The PDK used here is IHP SG13G2 with a modified .lib file: the timing, capacitance and power values were changed, while the .lef, .gds and wire RC files are unchanged. All results below are for the modified .lib, and differ from what the original PDK gives.

--- src/rtl/dl_pkg.sv ---
// Shared helpers for the dl_pipe_vr pipeline family.
package dl_pkg;

  // Bits needed to count 0..n, never less than one.
  function automatic int dl_occ_width(input int n);
    int w;
    w = $clog2(n + 1);
    return (w < 1) ? 1 : w;
  endfunction

endpackage

--- src/rtl/dl_pipe_vr_stage.sv ---
// One valid/data slot of the pipeline; accepts upstream whenever empty or draining.
module dl_pipe_vr_stage
  import dl_pkg::*;
#(
  parameter int                  NUM_BITS = 32,
  parameter logic [NUM_BITS-1:0] RST_VAL  = '0
) (
  input  logic                clk,
  input  logic                rst_n,
  input  logic                flush,
  input  logic                up_valid,
  input  logic [NUM_BITS-1:0] up_data,
  input  logic                dn_ready,
  output logic                up_ready,
  output logic                valid,
  output logic [NUM_BITS-1:0] data
);

  logic                v_q, v_d;
  logic [NUM_BITS-1:0] d_q, d_d;

  assign up_ready = !v_q || dn_ready;

  always_comb begin
    v_d = v_q;
    d_d = d_q;
    if (flush) begin
      v_d = 1'b0;
      d_d = RST_VAL;
    end else if (up_ready) begin
      v_d = up_valid;
      if (up_valid) d_d = up_data;
    end
  end

  always_ff @(posedge clk or negedge rst_n) begin
    if (!rst_n) begin
      v_q <= 1'b0;
      d_q <= RST_VAL;
    end else begin
      v_q <= v_d;
      d_q <= d_d;
    end
  end

  assign valid = v_q;
  assign data  = d_q;

endmodule

--- src/rtl/dl_pipe_vr.sv ---
// Multi-stage valid/ready pipeline register with bubble collapsing and flush.
// Define DL_PIPE_VR_OCC_EN to add the registered occupancy output occ.
module dl_pipe_vr
  import dl_pkg::*;
#(
  parameter int                  NUM_BITS   = 32,
  parameter int                  NUM_STAGES = 2,
  parameter logic [NUM_BITS-1:0] RST_VAL    = '0
) (
  input  logic                clk,
  input  logic                rst_n,
  input  logic                flush,
  input  logic                in_valid,
  output logic                in_ready,
  input  logic [NUM_BITS-1:0] in_data,
  output logic                out_valid,
  input  logic                out_ready,
  output logic [NUM_BITS-1:0] out_data
`ifdef DL_PIPE_VR_OCC_EN
  ,
  output logic [dl_occ_width(NUM_STAGES)-1:0] occ
`endif
);

  // Index 0 is the producer side; index i+1 is the output of stage i.
  logic [NUM_STAGES:0]               vld_pipe;
  logic [NUM_STAGES:0][NUM_BITS-1:0] dat_pipe;
  logic [NUM_STAGES:0]               rdy;

  assign vld_pipe[0]     = in_valid;
  assign dat_pipe[0]     = in_data;
  assign rdy[NUM_STAGES] = out_ready;

  for (genvar i = 0; i < NUM_STAGES; i++) begin : g_stg
    dl_pipe_vr_stage #(
      .NUM_BITS (NUM_BITS),
      .RST_VAL  (RST_VAL)
    ) u_stg (
      .clk      (clk),
      .rst_n    (rst_n),
      .flush    (flush),
      .up_valid (vld_pipe[i]),
      .up_data  (dat_pipe[i]),
      .dn_ready (rdy[i+1]),
      .up_ready (rdy[i]),
      .valid    (vld_pipe[i+1]),
      .data     (dat_pipe[i+1])
    );
  end

  // Flush blocks both handshakes for the cycle it is asserted.
  assign in_ready  = rdy[0] && !flush;
  assign out_valid = vld_pipe[NUM_STAGES] && !flush;
  assign out_data  = dat_pipe[NUM_STAGES];

`ifdef DL_PIPE_VR_OCC_EN
  localparam int OW = dl_occ_width(NUM_STAGES);

  logic          push, pop;
  logic [OW-1:0] occ_q, occ_d;

  assign push = in_valid && in_ready;
  assign pop  = out_valid && out_ready;

  // Internal bubble collapsing never changes the count; only the two ends do.
  always_comb begin
    occ_d = occ_q;
    if (flush)             occ_d = '0;
    else if (push && !pop) occ_d = occ_q + OW'(1);
    else if (pop && !push) occ_d = occ_q - OW'(1);
  end

  always_ff @(posedge clk or negedge rst_n) begin
    if (!rst_n) occ_q <= '0;
    else        occ_q <= occ_d;
  end

  assign occ = occ_q;
`endif

endmodule

--- config.mk ---
export PLATFORM = ihp-sg13g2
export DESIGN_NAME = dl_pipe_vr
export DESIGN_NICKNAME = d
export VERILOG_FILES = /design/src/rtl/dl_pkg.sv /design/src/rtl/dl_pipe_vr_stage.sv /design/src/rtl/dl_pipe_vr.sv
export SDC_FILE = /design/constraint.sdc
export NUM_CORES = 1
export LEC_CHECK = 0
export BUFFER_PORTS_ARGS = -buffer_cell sg13g2_buf_2
export CAP_MARGIN = 0
export CORE_AREA = 18 18 127 130
export DETAILED_ROUTE_END_ITERATION = 12
export DIE_AREA = 0 0 145 148
export LIB_FILES = /design/modified/sg13g2_stdcell_typ_1p20V_25C.lib
export PLACE_DENSITY = 0.77
export SKIP_CTS_REPAIR_TIMING = 1
export SYNTH_ARGS = -nofsm -noshare
export SYNTH_HDL_FRONTEND = slang
export SYNTH_SLANG_ARGS = --single-unit
--- constraint.sdc ---
create_clock -name clk -period 1.3 [get_ports clk]
set_input_delay 0 -clock clk [delete_from_list [all_inputs] [get_ports clk]]
set_output_delay 0 -clock clk [all_outputs]
set_load 0.02 [all_outputs]
--- ihp-sg13g2_excerpts/config.mk ---
# From ihp-sg13g2/config.mk (excerpt)
# The design's config.mk overrides what is set with ?=.
export DONT_USE_CELLS += \
sg13g2_lgcp_1 \
sg13g2_sighold \
sg13g2_slgcp_1 \
sg13g2_dfrbp_2
export MIN_ROUTING_LAYER    ?= Metal2
export MAX_ROUTING_LAYER    ?= Metal5
--- ihp-sg13g2_excerpts/tech.lef ---
# From ihp-sg13g2/lef/sg13g2_tech.lef (excerpt)
LAYER Metal1
  TYPE ROUTING ;
  DIRECTION HORIZONTAL ;
  PITCH 0.42 ;
  WIDTH 0.16 ;
END Metal1
LAYER Metal2
  TYPE ROUTING ;
  DIRECTION VERTICAL ;
  PITCH 0.48 ;
  WIDTH 0.20 ;
END Metal2
LAYER Metal3
  TYPE ROUTING ;
  DIRECTION HORIZONTAL ;
  PITCH 0.42 ;
  WIDTH 0.20 ;
END Metal3
LAYER Metal4
  TYPE ROUTING ;
  DIRECTION VERTICAL ;
  PITCH 0.48 ;
  WIDTH 0.20 ;
END Metal4
LAYER Metal5
  TYPE ROUTING ;
  DIRECTION HORIZONTAL ;
  PITCH 0.42 ;
  WIDTH 0.20 ;
END Metal5
# From ihp-sg13g2/lef/sg13g2_stdcell.lef (excerpt)
SITE CoreSite
  CLASS CORE ;
  SIZE 0.48 BY 3.78 ;
END CoreSite
--- ihp-sg13g2_excerpts/setRC.tcl ---
# From ihp-sg13g2/setRC.tcl (excerpt)
# Resistance in kohm and capacitance in pF, per um of wire. Final timing uses extracted values instead.
set_layer_rc -layer Metal2 -resistance 2.53519E-03 -capacitance 1.69121E-04
set_layer_rc -layer Metal3 -resistance 1.54329E-03 -capacitance 1.82832E-04
set_layer_rc -layer Metal4 -resistance 6.31424E-04 -capacitance 1.66454E-04
set_layer_rc -layer Metal5 -resistance 6.84051E-04 -capacitance 8.57431E-05
set_wire_rc -signal -resistance 2.07259E-03 -capacitance 1.73072E-04
set_wire_rc -clock -resistance 2.48603E-03 -capacitance 1.44812E-04
--- ihp-sg13g2_excerpts/modified/cells.lib ---
/* modified .lib: these are not the original PDK's values */
/* Excerpt of the modified library that the flow read. Cells: for some kinds of gate, the type with
   the most instances after synthesis. Some cells of the worst setup path after layout are included.
   Some of that path's arcs have their delay table, with only the index points near the path's slews
   and loads. Where several tables fit an arc's edges, the slowest sets its delay; tables that set
   no delay on this path are left out. The other tables are samples, cut to their first index
   points. Everything else is left out. */
/* /design/modified/sg13g2_stdcell_typ_1p20V_25C.lib (modified) */
library (sg13g2_stdcell_typ_1p20V_25C) {
  delay_model : table_lookup;
  capacitive_load_unit (1,pf);
  leakage_power_unit : "1pW";
  time_unit : "1ns";
  voltage_unit : "1V";
  nom_voltage : 1.2;
  power_lut_template (POWER_7x7ds1) {
    variable_1 : input_transition_time;
    variable_2 : total_output_net_capacitance;
  }
  lu_table_template (TIMING_DELAY_7x7ds1) {
    variable_1 : input_net_transition;
    variable_2 : total_output_net_capacitance;
  }
  power_lut_template (passive_POWER_7x1ds1) {
    variable_1 : input_transition_time;
  }
  cell (sg13g2_a21o_1) {
    area : 12.7008;
    pin (X) {
      direction : "output";
      function : "((A1*A2)+B1)";
      timing () {
        related_pin : "B1";
        timing_sense : positive_unate;
        timing_type : combinational;
        when : "(A1 * !A2)";
        cell_rise (TIMING_DELAY_7x7ds1) {
          index_1 ("0.0966, 0.174, 0.3294");
          index_2 ("0.001, 0.0234");
          values ( \
            "0.155638, 0.277087", \
            "0.193678, 0.319304", \
            "0.246757, 0.380894" \
          );
        }
      }
    }
    pin (A1) {
      direction : "input";
      capacitance : 0.00342415;
    }
    pin (A2) {
      direction : "input";
      capacitance : 0.00353725;
    }
    pin (B1) {
      direction : "input";
      capacitance : 0.00331585;
    }
  }
  cell (sg13g2_a21oi_1) {
    area : 9.072;
    cell_leakage_power : 46.9356;
    pin (Y) {
      direction : "output";
      function : "!((A1*A2)+B1)";
      internal_power () {
        related_pin : "B1";
        rise_power (POWER_7x7ds1) {
          index_1 ("0.0186, 0.0966, 0.174");
          index_2 ("0.001, 0.0234, 0.039");
          values ( \
            "0.00178587, 0.00214219, 0.00210932", \
            "0.00173854, 0.00194401, 0.00198226", \
            "0.00186117, 0.00188305, 0.00193043" \
          );
        }
      }
    }
    pin (A1) {
      direction : "input";
      capacitance : 0.00379754;
    }
    pin (A2) {
      direction : "input";
      capacitance : 0.00384236;
    }
    pin (B1) {
      direction : "input";
      capacitance : 0.00362665;
    }
  }
  cell (sg13g2_a21oi_2) {
    area : 14.5152;
    pin (Y) {
      direction : "output";
      function : "!((A1*A2)+B1)";
      timing () {
        related_pin : "A2";
        timing_sense : negative_unate;
        timing_type : combinational;
        cell_rise (TIMING_DELAY_7x7ds1) {
          index_1 ("0.0186, 0.0966");
          index_2 ("0.001, 0.0468");
          values ( \
            "0.0912818, 0.332444", \
            "0.140602, 0.391752" \
          );
        }
      }
    }
    pin (A1) {
      direction : "input";
      capacitance : 0.00732443;
    }
    pin (A2) {
      direction : "input";
      capacitance : 0.00766115;
    }
    pin (B1) {
      direction : "input";
      capacitance : 0.00710654;
    }
  }
  cell (sg13g2_and3_1) {
    area : 12.7008;
    cell_leakage_power : 67.4645;
    pin (X) {
      direction : "output";
      function : "(A*B*C)";
      timing () {
        related_pin : "A";
        timing_sense : positive_unate;
        timing_type : combinational;
        cell_rise (TIMING_DELAY_7x7ds1) {
          index_1 ("0.0186, 0.0966");
          index_2 ("0.001, 0.0234");
          values ( \
            "0.0997894, 0.183714", \
            "0.135087, 0.219578" \
          );
        }
      }
    }
    pin (A) {
      direction : "input";
      capacitance : 0.00271322;
    }
    pin (B) {
      direction : "input";
      capacitance : 0.00269042;
    }
    pin (C) {
      direction : "input";
      capacitance : 0.00269905;
    }
  }
  cell (sg13g2_buf_1) {
    area : 7.2576;
    cell_leakage_power : 71.7061;
    pin (X) {
      direction : "output";
      function : "A";
      internal_power () {
        related_pin : "A";
        rise_power (POWER_7x7ds1) {
          index_1 ("0.0186, 0.0966");
          index_2 ("0.001, 0.0234, 0.039");
          values ( \
            "0.00388581, 0.00416461, 0.00415745", \
            "0.00370127, 0.00392979, 0.00398202" \
          );
        }
      }
    }
    pin (A) {
      direction : "input";
      capacitance : 0.00230866;
    }
  }
  cell (sg13g2_buf_2) {
    area : 9.072;
    pin (X) {
      direction : "output";
      function : "A";
      timing () {
        related_pin : "A";
        timing_sense : positive_unate;
        timing_type : combinational;
        cell_fall (TIMING_DELAY_7x7ds1) {
          index_1 ("0.0186, 0.0966, 0.174");
          index_2 ("0.001, 0.0468");
          values ( \
            "0.0763096, 0.15321", \
            "0.121661, 0.200186", \
            "0.151477, 0.232384" \
          );
        }
      }
    }
    pin (A) {
      direction : "input";
      capacitance : 0.00267165;
    }
  }
  cell (sg13g2_dfrbpq_1) {
    area : 48.9888;
    cell_leakage_power : 342.046;
    pin (Q) {
      direction : "output";
      function : "IQ";
    }
    pin (CLK) {
      direction : "input";
      capacitance : 0.00360058;
      internal_power () {
        rise_power (passive_POWER_7x1ds1) {
          index_1 ("0.0186, 0.0966, 0.174");
          values ( \
            "0.00817463, 0.00788877, 0.00790831" \
          );
        }
      }
    }
    pin (D) {
      direction : "input";
      capacitance : 0.00184551;
    }
    pin (RESET_B) {
      direction : "input";
      capacitance : 0.00661266;
    }
    ff (IQ,IQN) {
      clear : "RESET_B'";
      clocked_on : "CLK";
      next_state : "D";
    }
  }
  cell (sg13g2_dfrbpq_2) {
    area : 50.8032;
    pin (Q) {
      direction : "output";
      function : "IQ";
      timing () {
        related_pin : "CLK";
        timing_sense : non_unate;
        timing_type : rising_edge;
        cell_rise (TIMING_DELAY_7x7ds1) {
          index_1 ("0.0186, 0.0966");
          index_2 ("0.001, 0.0468");
          values ( \
            "0.20265, 0.289486", \
            "0.248084, 0.33491" \
          );
        }
      }
    }
    pin (CLK) {
      direction : "input";
      capacitance : 0.00361278;
    }
    pin (D) {
      direction : "input";
      capacitance : 0.00185026;
    }
    pin (RESET_B) {
      direction : "input";
      capacitance : 0.00666994;
    }
    ff (IQ,IQN) {
      clear : "RESET_B'";
      clocked_on : "CLK";
      next_state : "D";
    }
  }
  cell (sg13g2_inv_1) {
    area : 5.4432;
    cell_leakage_power : 34.0217;
    pin (Y) {
      direction : "output";
      function : "!(A)";
      timing () {
        related_pin : "A";
        timing_sense : negative_unate;
        timing_type : combinational;
        cell_rise (TIMING_DELAY_7x7ds1) {
          index_1 ("0.0186, 0.0966");
          index_2 ("0.001, 0.0234");
          values ( \
            "0.0238551, 0.0984804", \
            "0.0462067, 0.14776" \
          );
        }
      }
    }
    pin (A) {
      direction : "input";
      capacitance : 0.00298215;
    }
  }
  cell (sg13g2_nand2b_1) {
    area : 9.072;
    cell_leakage_power : 52.7334;
    pin (Y) {
      direction : "output";
      function : "!(!A_N*B)";
    }
    pin (A_N) {
      direction : "input";
      capacitance : 0.00217491;
    }
    pin (B) {
      direction : "input";
      capacitance : 0.00293461;
    }
  }
  cell (sg13g2_nand3b_1) {
    area : 12.7008;
    pin (Y) {
      direction : "output";
      function : "!(!A_N*B*C)";
      timing () {
        related_pin : "C";
        timing_sense : negative_unate;
        timing_type : combinational;
        cell_fall (TIMING_DELAY_7x7ds1) {
          index_1 ("0.0186, 0.0966");
          index_2 ("0.001, 0.0234, 0.039");
          values ( \
            "0.0993873, 0.323913, 0.477718", \
            "0.140616, 0.374469, 0.529099" \
          );
        }
      }
    }
    pin (A_N) {
      direction : "input";
      capacitance : 0.00215588;
    }
    pin (B) {
      direction : "input";
      capacitance : 0.0028839;
    }
    pin (C) {
      direction : "input";
      capacitance : 0.00290014;
    }
  }
  cell (sg13g2_nor2b_1) {
    area : 9.072;
    cell_leakage_power : 58.6161;
    pin (Y) {
      direction : "output";
      function : "!(A+!B_N)";
      timing () {
        related_pin : "A";
        timing_sense : negative_unate;
        timing_type : combinational;
        cell_rise (TIMING_DELAY_7x7ds1) {
          index_1 ("0.0186, 0.0966, 0.174");
          index_2 ("0.001, 0.0234");
          values ( \
            "0.0483911, 0.230281", \
            "0.0798081, 0.278603", \
            "0.0967443, 0.324419" \
          );
        }
      }
    }
    pin (A) {
      direction : "input";
      capacitance : 0.00280654;
    }
    pin (B_N) {
      direction : "input";
      capacitance : 0.00217529;
    }
  }
  cell (sg13g2_o21ai_1) {
    area : 9.072;
    cell_leakage_power : 101.312;
    pin (Y) {
      direction : "output";
      function : "!((A1+A2)*B1)";
      timing () {
        related_pin : "A1";
        timing_sense : negative_unate;
        timing_type : combinational;
        cell_rise (TIMING_DELAY_7x7ds1) {
          index_1 ("0.0186, 0.0966, 0.174");
          index_2 ("0.001, 0.0234, 0.039");
          values ( \
            "0.0695152, 0.232572, 0.344223", \
            "0.0991622, 0.266273, 0.378219", \
            "0.118439, 0.295116, 0.407471" \
          );
        }
      }
    }
    pin (A1) {
      direction : "input";
      capacitance : 0.00441673;
    }
    pin (A2) {
      direction : "input";
      capacitance : 0.00437619;
    }
    pin (B1) {
      direction : "input";
      capacitance : 0.00420462;
    }
  }
}
The following results are with the modified .lib, not the original.
---- Word-level counts from Yosys, hierarchy flattened ----
Cells that the tools add are included.
word-level totals
  register bits after elaboration ......... 66
  latch bits .............................. 0
  bits in writable memories ............... 0
  ROM bits ................................ 0
  input bits .............................. 37
  memories ................................ 0
cells by class
  $add $sub $neg .......................... 0
  multipliers ............................. 0
  div/mod/pow operators ................... 0
  order comparisons ....................... 0
  equal/unequal tests ..................... 0
  shifts and indexed selects .............. 0
  multiplexer cells ....................... 10
  bitwise logic cells ..................... 0
  reduce and logical (&&, ||, !) cells .... 13
operators by type and width
  kind                 count
  two-way mux 32 bit   6
  nonzero test 2 bit   4
  two-way mux 1 bit    4
  AND reduction 2 bit  2
  zero test 1 bit      3
  logical AND 1 bit    2
  logical OR 1 bit     2

---- Logic depth before layout (Yosys ltp) ----
  depth in word-level cells ............... 5
  gate-level depth with buffers ........... 7
  mapped depth without buffers ............ 3

---- Hierarchy ----
From an unflattened synthesis, not the netlist that was laid out.
unflattened totals
  cell total of the unflattened synthesis .. 290
  area total of the unflattened synthesis .. 6081.9 um^2
by module, submodules not included
  module            times used  cells an instance  area each (um^2)  sequential area each (um^2)
  dl_pipe_vr_stage  2           144                3031.9            1616.6
  dl_pipe_vr        1           2                  18.1              0.0

---- Worst setup path before layout ----
OpenSTA, ideal clock, no wires.
  path kind ............................... register to register
  start point ............................. register g_stg[0].u_stg.v_q
  end point ............................... register g_stg[0].u_stg.d_q[10]
  library setup time ...................... 154 ps
  arrival ................................. 1114 ps
  slack ................................... 31 ps
  cell stages (with the launch flop) ...... 8
  cells stage by stage .................... dfrbpq_1 -> buf_8 -> nand3b_1 -> buf_4 -> and3_1 -> buf_8 -> buf_16 -> a21o_1
between the ends
  word-level cells in the longest chain between the ends .. 4
RTL lines
  item                                  RTL line                text
  start: declaration                    dl_pipe_vr_stage.sv:19  logic v_q, v_d;
  start signal: assignment              dl_pipe_vr_stage.sv:41  v_q <= v_d;
  zero test 1 bit                       dl_pipe_vr_stage.sv:22  assign up_ready = !v_q || dn_ready;
  logical OR 1 bit                      dl_pipe_vr_stage.sv:22
  nonzero test 2 bit (no source line)   n/a
  AND reduction 2 bit (no source line)  n/a
  end signal: assignment                dl_pipe_vr_stage.sv:39  d_q <= RST_VAL;
  end signal: assignment                dl_pipe_vr_stage.sv:42  d_q <= d_d;
  end: declaration                      dl_pipe_vr_stage.sv:20  logic [NUM_BITS-1:0] d_q, d_d;
No other way between the ends.
A chain may end at the register's enable or synchronous reset.

---- Final worst setup path ----
  start point ............................. register g_stg[0].u_stg.v_q
  end point ............................... register g_stg[0].u_stg.d_q[20]
The elaborated chain is that of the path after synthesis.

---- Use of the excerpt's cells after synthesis ----
instances and area
  library cell     count  area (um^2)
  dfrbpq_1         66     3233.3
  buf_1            44     319.3
  inv_1            35     190.5
  a21oi_1          34     308.4
  a21o_1           33     419.1
  nand2b_1         33     299.4
  o21ai_1          32     290.3
  buf_2            4      36.3
  and3_1           1      12.7
  nand3b_1         1      12.7
  nor2b_1          1      9.1
  other types (6)  48     685.8
  total            332    5817.0

---- Worst setup path after layout, arc by arc ----
With extracted wires. A load is pins plus wire; the timer also models wire resistance, so a delay can differ from the table's value at that load.
launch
  path kind ............................... register to register
  launch clock arrival .................... 0.4377 ns
arcs
  library cell  timing arc  transitions   input wire delay (ns)  input slew (ns)  fanout  load (pF)  arc delay (ns)
  dfrbpq_2      CLK to Q    rise to rise  0.0000                 0.0475           2       0.0126     0.2414
  nand3b_1      C to Y      rise to fall  0.0001                 0.0474           2       0.0084     0.1901
  buf_2         A to X      fall to fall  0.0001                 0.1557           3       0.0295     0.1940
  buf_8         A to X      fall to fall  0.0008                 0.0752           8       0.0497     0.1337
  buf_2         A to X      fall to fall  0.0012                 0.0431           2       0.0199     0.1223
  a21oi_2       A2 to Y     fall to rise  0.0003                 0.0534           1       0.0083     0.1523
  a21o_1        B1 to X     rise to rise  0.0001                 0.1322           1       0.0046     0.1928
end of the path
  arrival ................................. 1.6668 ns
  required time ........................... 1.5895 ns
  slack ................................... -0.0774 ns

The following results are with the modified .lib, not the original.
==> flow_metrics.env <==
export IMPL_p_total_mw=4.07
export IMPL_drc=0
export IMPL_ioPinCount=71
export IMPL_cts_tree="done"
export IMPL_taps=0
export IMPL_rsz0062_at_grt="yes"
export IMPL_syn2layout_area_growth_pct=36.3
export IMPL_cp_required_ns=1.59
export IMPL_first_global_vias=2544
export IMPL_synthCells=332
export IMPL_critPathLaunchType="register"
export IMPL_fp_row_count=29
export IMPL_grtUsagemetal2=0.200
export IMPL_utilization=0.667
export IMPL_slew_headroom=0.863
export IMPL_p_leak_nw=210
export IMPL_fin_cells=468
export IMPL_antenna_cells=0
export IMPL_grt_use_total=0.0726
export IMPL_finalWorstSetupSlack_ns=-0.0774
export IMPL_cts_made_buffers=17
export IMPL_io_buffer_count=70
export IMPL_synth_area_leader_cell="dfrbpq_1"
export IMPL_worst_slew_pin_transition_ns=0.343
export IMPL_ys_top_cells_by_count="dfrbpq_1, buf_1, inv_1"
export IMPL_synth_seq_cells=66
export IMPL_hp_class="in2reg"
export IMPL_start_util=0.489
export IMPL_hold_violations=1
export IMPL_post_dp_hpwl_um=8520
export IMPL_criticalPathCategory="reg2reg"
export IMPL_cts_root_buffer="buf_4"
export IMPL_setup_viol=46
export IMPL_fill_cells=514
export IMPL_tns_ns=-1.52
export IMPL_globalplace_congestion=0.487
export IMPL_synth_area_mm2=0.00582
export IMPL_synth_cell_types=17
export IMPL_cts_reportedPaths_clkPinSlew_ns=0.05
export IMPL_drv_fanout=1
export IMPL_run_status="complete, but fails checks"
export IMPL_skew_ns=0.00619
export IMPL_core_mm2=0.0119
export IMPL_syn_area_per_cell_um2=17.5
export IMPL_wl_per_cell_um=26.8
export IMPL_synth_flop_cell="dfrbpq_1"
export IMPL_die_y_um=148
export IMPL_syn_nets=369
export IMPL_drt_metal2_wl_um=6950
export IMPL_yosysMostFrequentCell="dfrbpq_1"
export IMPL_num_vias=2771
export IMPL_period_needed_ns=1.38
export IMPL_arrival_ns=1.67
export IMPL_holdWs_ns=-0.00587
export IMPL_violations="hold timing, fanout limit, setup timing"
export IMPL_fin_crit_sh=1.06
export IMPL_ir_worst_vdd_mv=6.09
export IMPL_synth_area_leaders="dfrbpq_1, a21o_1, nand4_1"
export IMPL_cp_max_fo=8
export IMPL_antenna_found_initial=0
export IMPL_die_area_mm2=0.0215
export IMPL_drv_cap=0
export IMPL_grt_max_degree=17
export IMPL_cts_htree_levels=4
export IMPL_dr_wl_metal4_um=586
export IMPL_busiest_layer="Metal2"
export IMPL_clk_latency_ns=0.44
export IMPL_die_w_um=145
export IMPL_end_kind="register"
export IMPL_place_area_mm2=0.00638
export IMPL_cts_sinks=66
export IMPL_drive_gt1_frac=0.340
export IMPL_min_path_cells=3
export IMPL_yosysSeqAreaShare=0.556
export IMPL_nNetsFinal=493
export IMPL_grt_overflow_total=0
export IMPL_grt_first_pass_wirelength_um=17000
export IMPL_wl_metal3_um=5030
export IMPL_power_density_mw_per_mm2=514
export IMPL_dp_slack_ns=-0.0908
export IMPL_post_drt_via_cell_ratio=5.92
export IMPL_dp_cells=400
export IMPL_cts_buffer_depth=2
export IMPL_postRouteAntennaNets=0
export IMPL_yosysWarnings=1
export IMPL_routed_wirelength_um=12600
export IMPL_use_metal3=0.103
export IMPL_drt_initial_drc_count=231
export IMPL_max_freq_ghz=0.726
export IMPL_r2r_cells=6
export IMPL_use_metal4=0
export IMPL_dr_pass1_iters=4
export IMPL_drv_slew=0
export IMPL_final_area_mm2=0.00793
export IMPL_synth_top_cell_area_share=0.556
-- worst max-delay path, cell delays in order, from the launching register on --
cell and delay, ns:
dfrbpq_2 0.24, nand3b_1 0.19, buf_2 0.19, buf_8 0.13, buf_2 0.12, a21oi_2 0.15
a21o_1 0.19
-- worst paths after layout --
check | start | end | slack, ns
setup reg to reg | g_stg[0].u_stg.valid | g_stg[0].u_stg.data[20] | -0.08
hold / removal | flush | g_stg[0].u_stg.valid | -0.006
min in group asynchronous | rst_n | g_stg[1].u_stg.valid | 0.12
hold reg to reg | g_stg[1].u_stg.data[9] | g_stg[1].u_stg.data[9] | 0.37
setup / recovery | g_stg[0].u_stg.valid | g_stg[0].u_stg.data[20] | -0.08
max in group asynchronous | rst_n | g_stg[1].u_stg.data[5] | 0.83
-- sequential cells by signal, summed over array words and instances, names as in the netlist --
name / flops
g_stg.u_stg.valid: 2
g_stg.u_stg.data: 64
-- cells in the final DEF (no fill, tap or decap) --
cell type	netlist	layout
dfrbpq_1	66	64
inv_1	35	35
dfrbpq_2	0	2
and2_1	1	1
nor2b_1	1	1
nand4_1	32	32
o21ai_1	32	32
buf_4	7	20
buf_1	44	31
a21o_1	33	33
nand3b_1	1	1
a21oi_2	0	21
a21oi_1	34	13
buf_2	4	78
dlygate4sd3_1	0	33
buf_16	3	2
and3_2	0	1
buf_8	2	35
nand2b_1	33	33
-- area by class of cell --
| type | count | area [µm²] | area share |
|---|---|---|---|
| timing repair buffer | 168 | 2080 | 0.263 |
| inverter | 35 | 191 | 0.0240 |
| sequential | 66 | 3240 | 0.408 |
| clock buffer | 31 | 595 | 0.0751 |
| multi-input combinational | 168 | 1820 | 0.230 |
-- logic make-up after synthesis --
family	Yosys count	synth area share
compound gates	99	0.175
buf+inv	98	0.150
simple gates	69	0.119
flops	66	0.556
-- routing by layer --
layer,vias up,part of all wire
Metal5,-,0
Metal4,0,0.047
Metal3,97,0.40
Metal2,1268,0.55
Metal1,1406,-
-- where the power goes --
group	switching, mW	total, mW	internal [mW]
registers	0.0299	2.13	2.10
logic	0.208	0.364	0.156
clock network	0.679	1.58	0.899
total	0.918	4.07	3.15
Note: power is estimated with default switching activity, not from simulation.
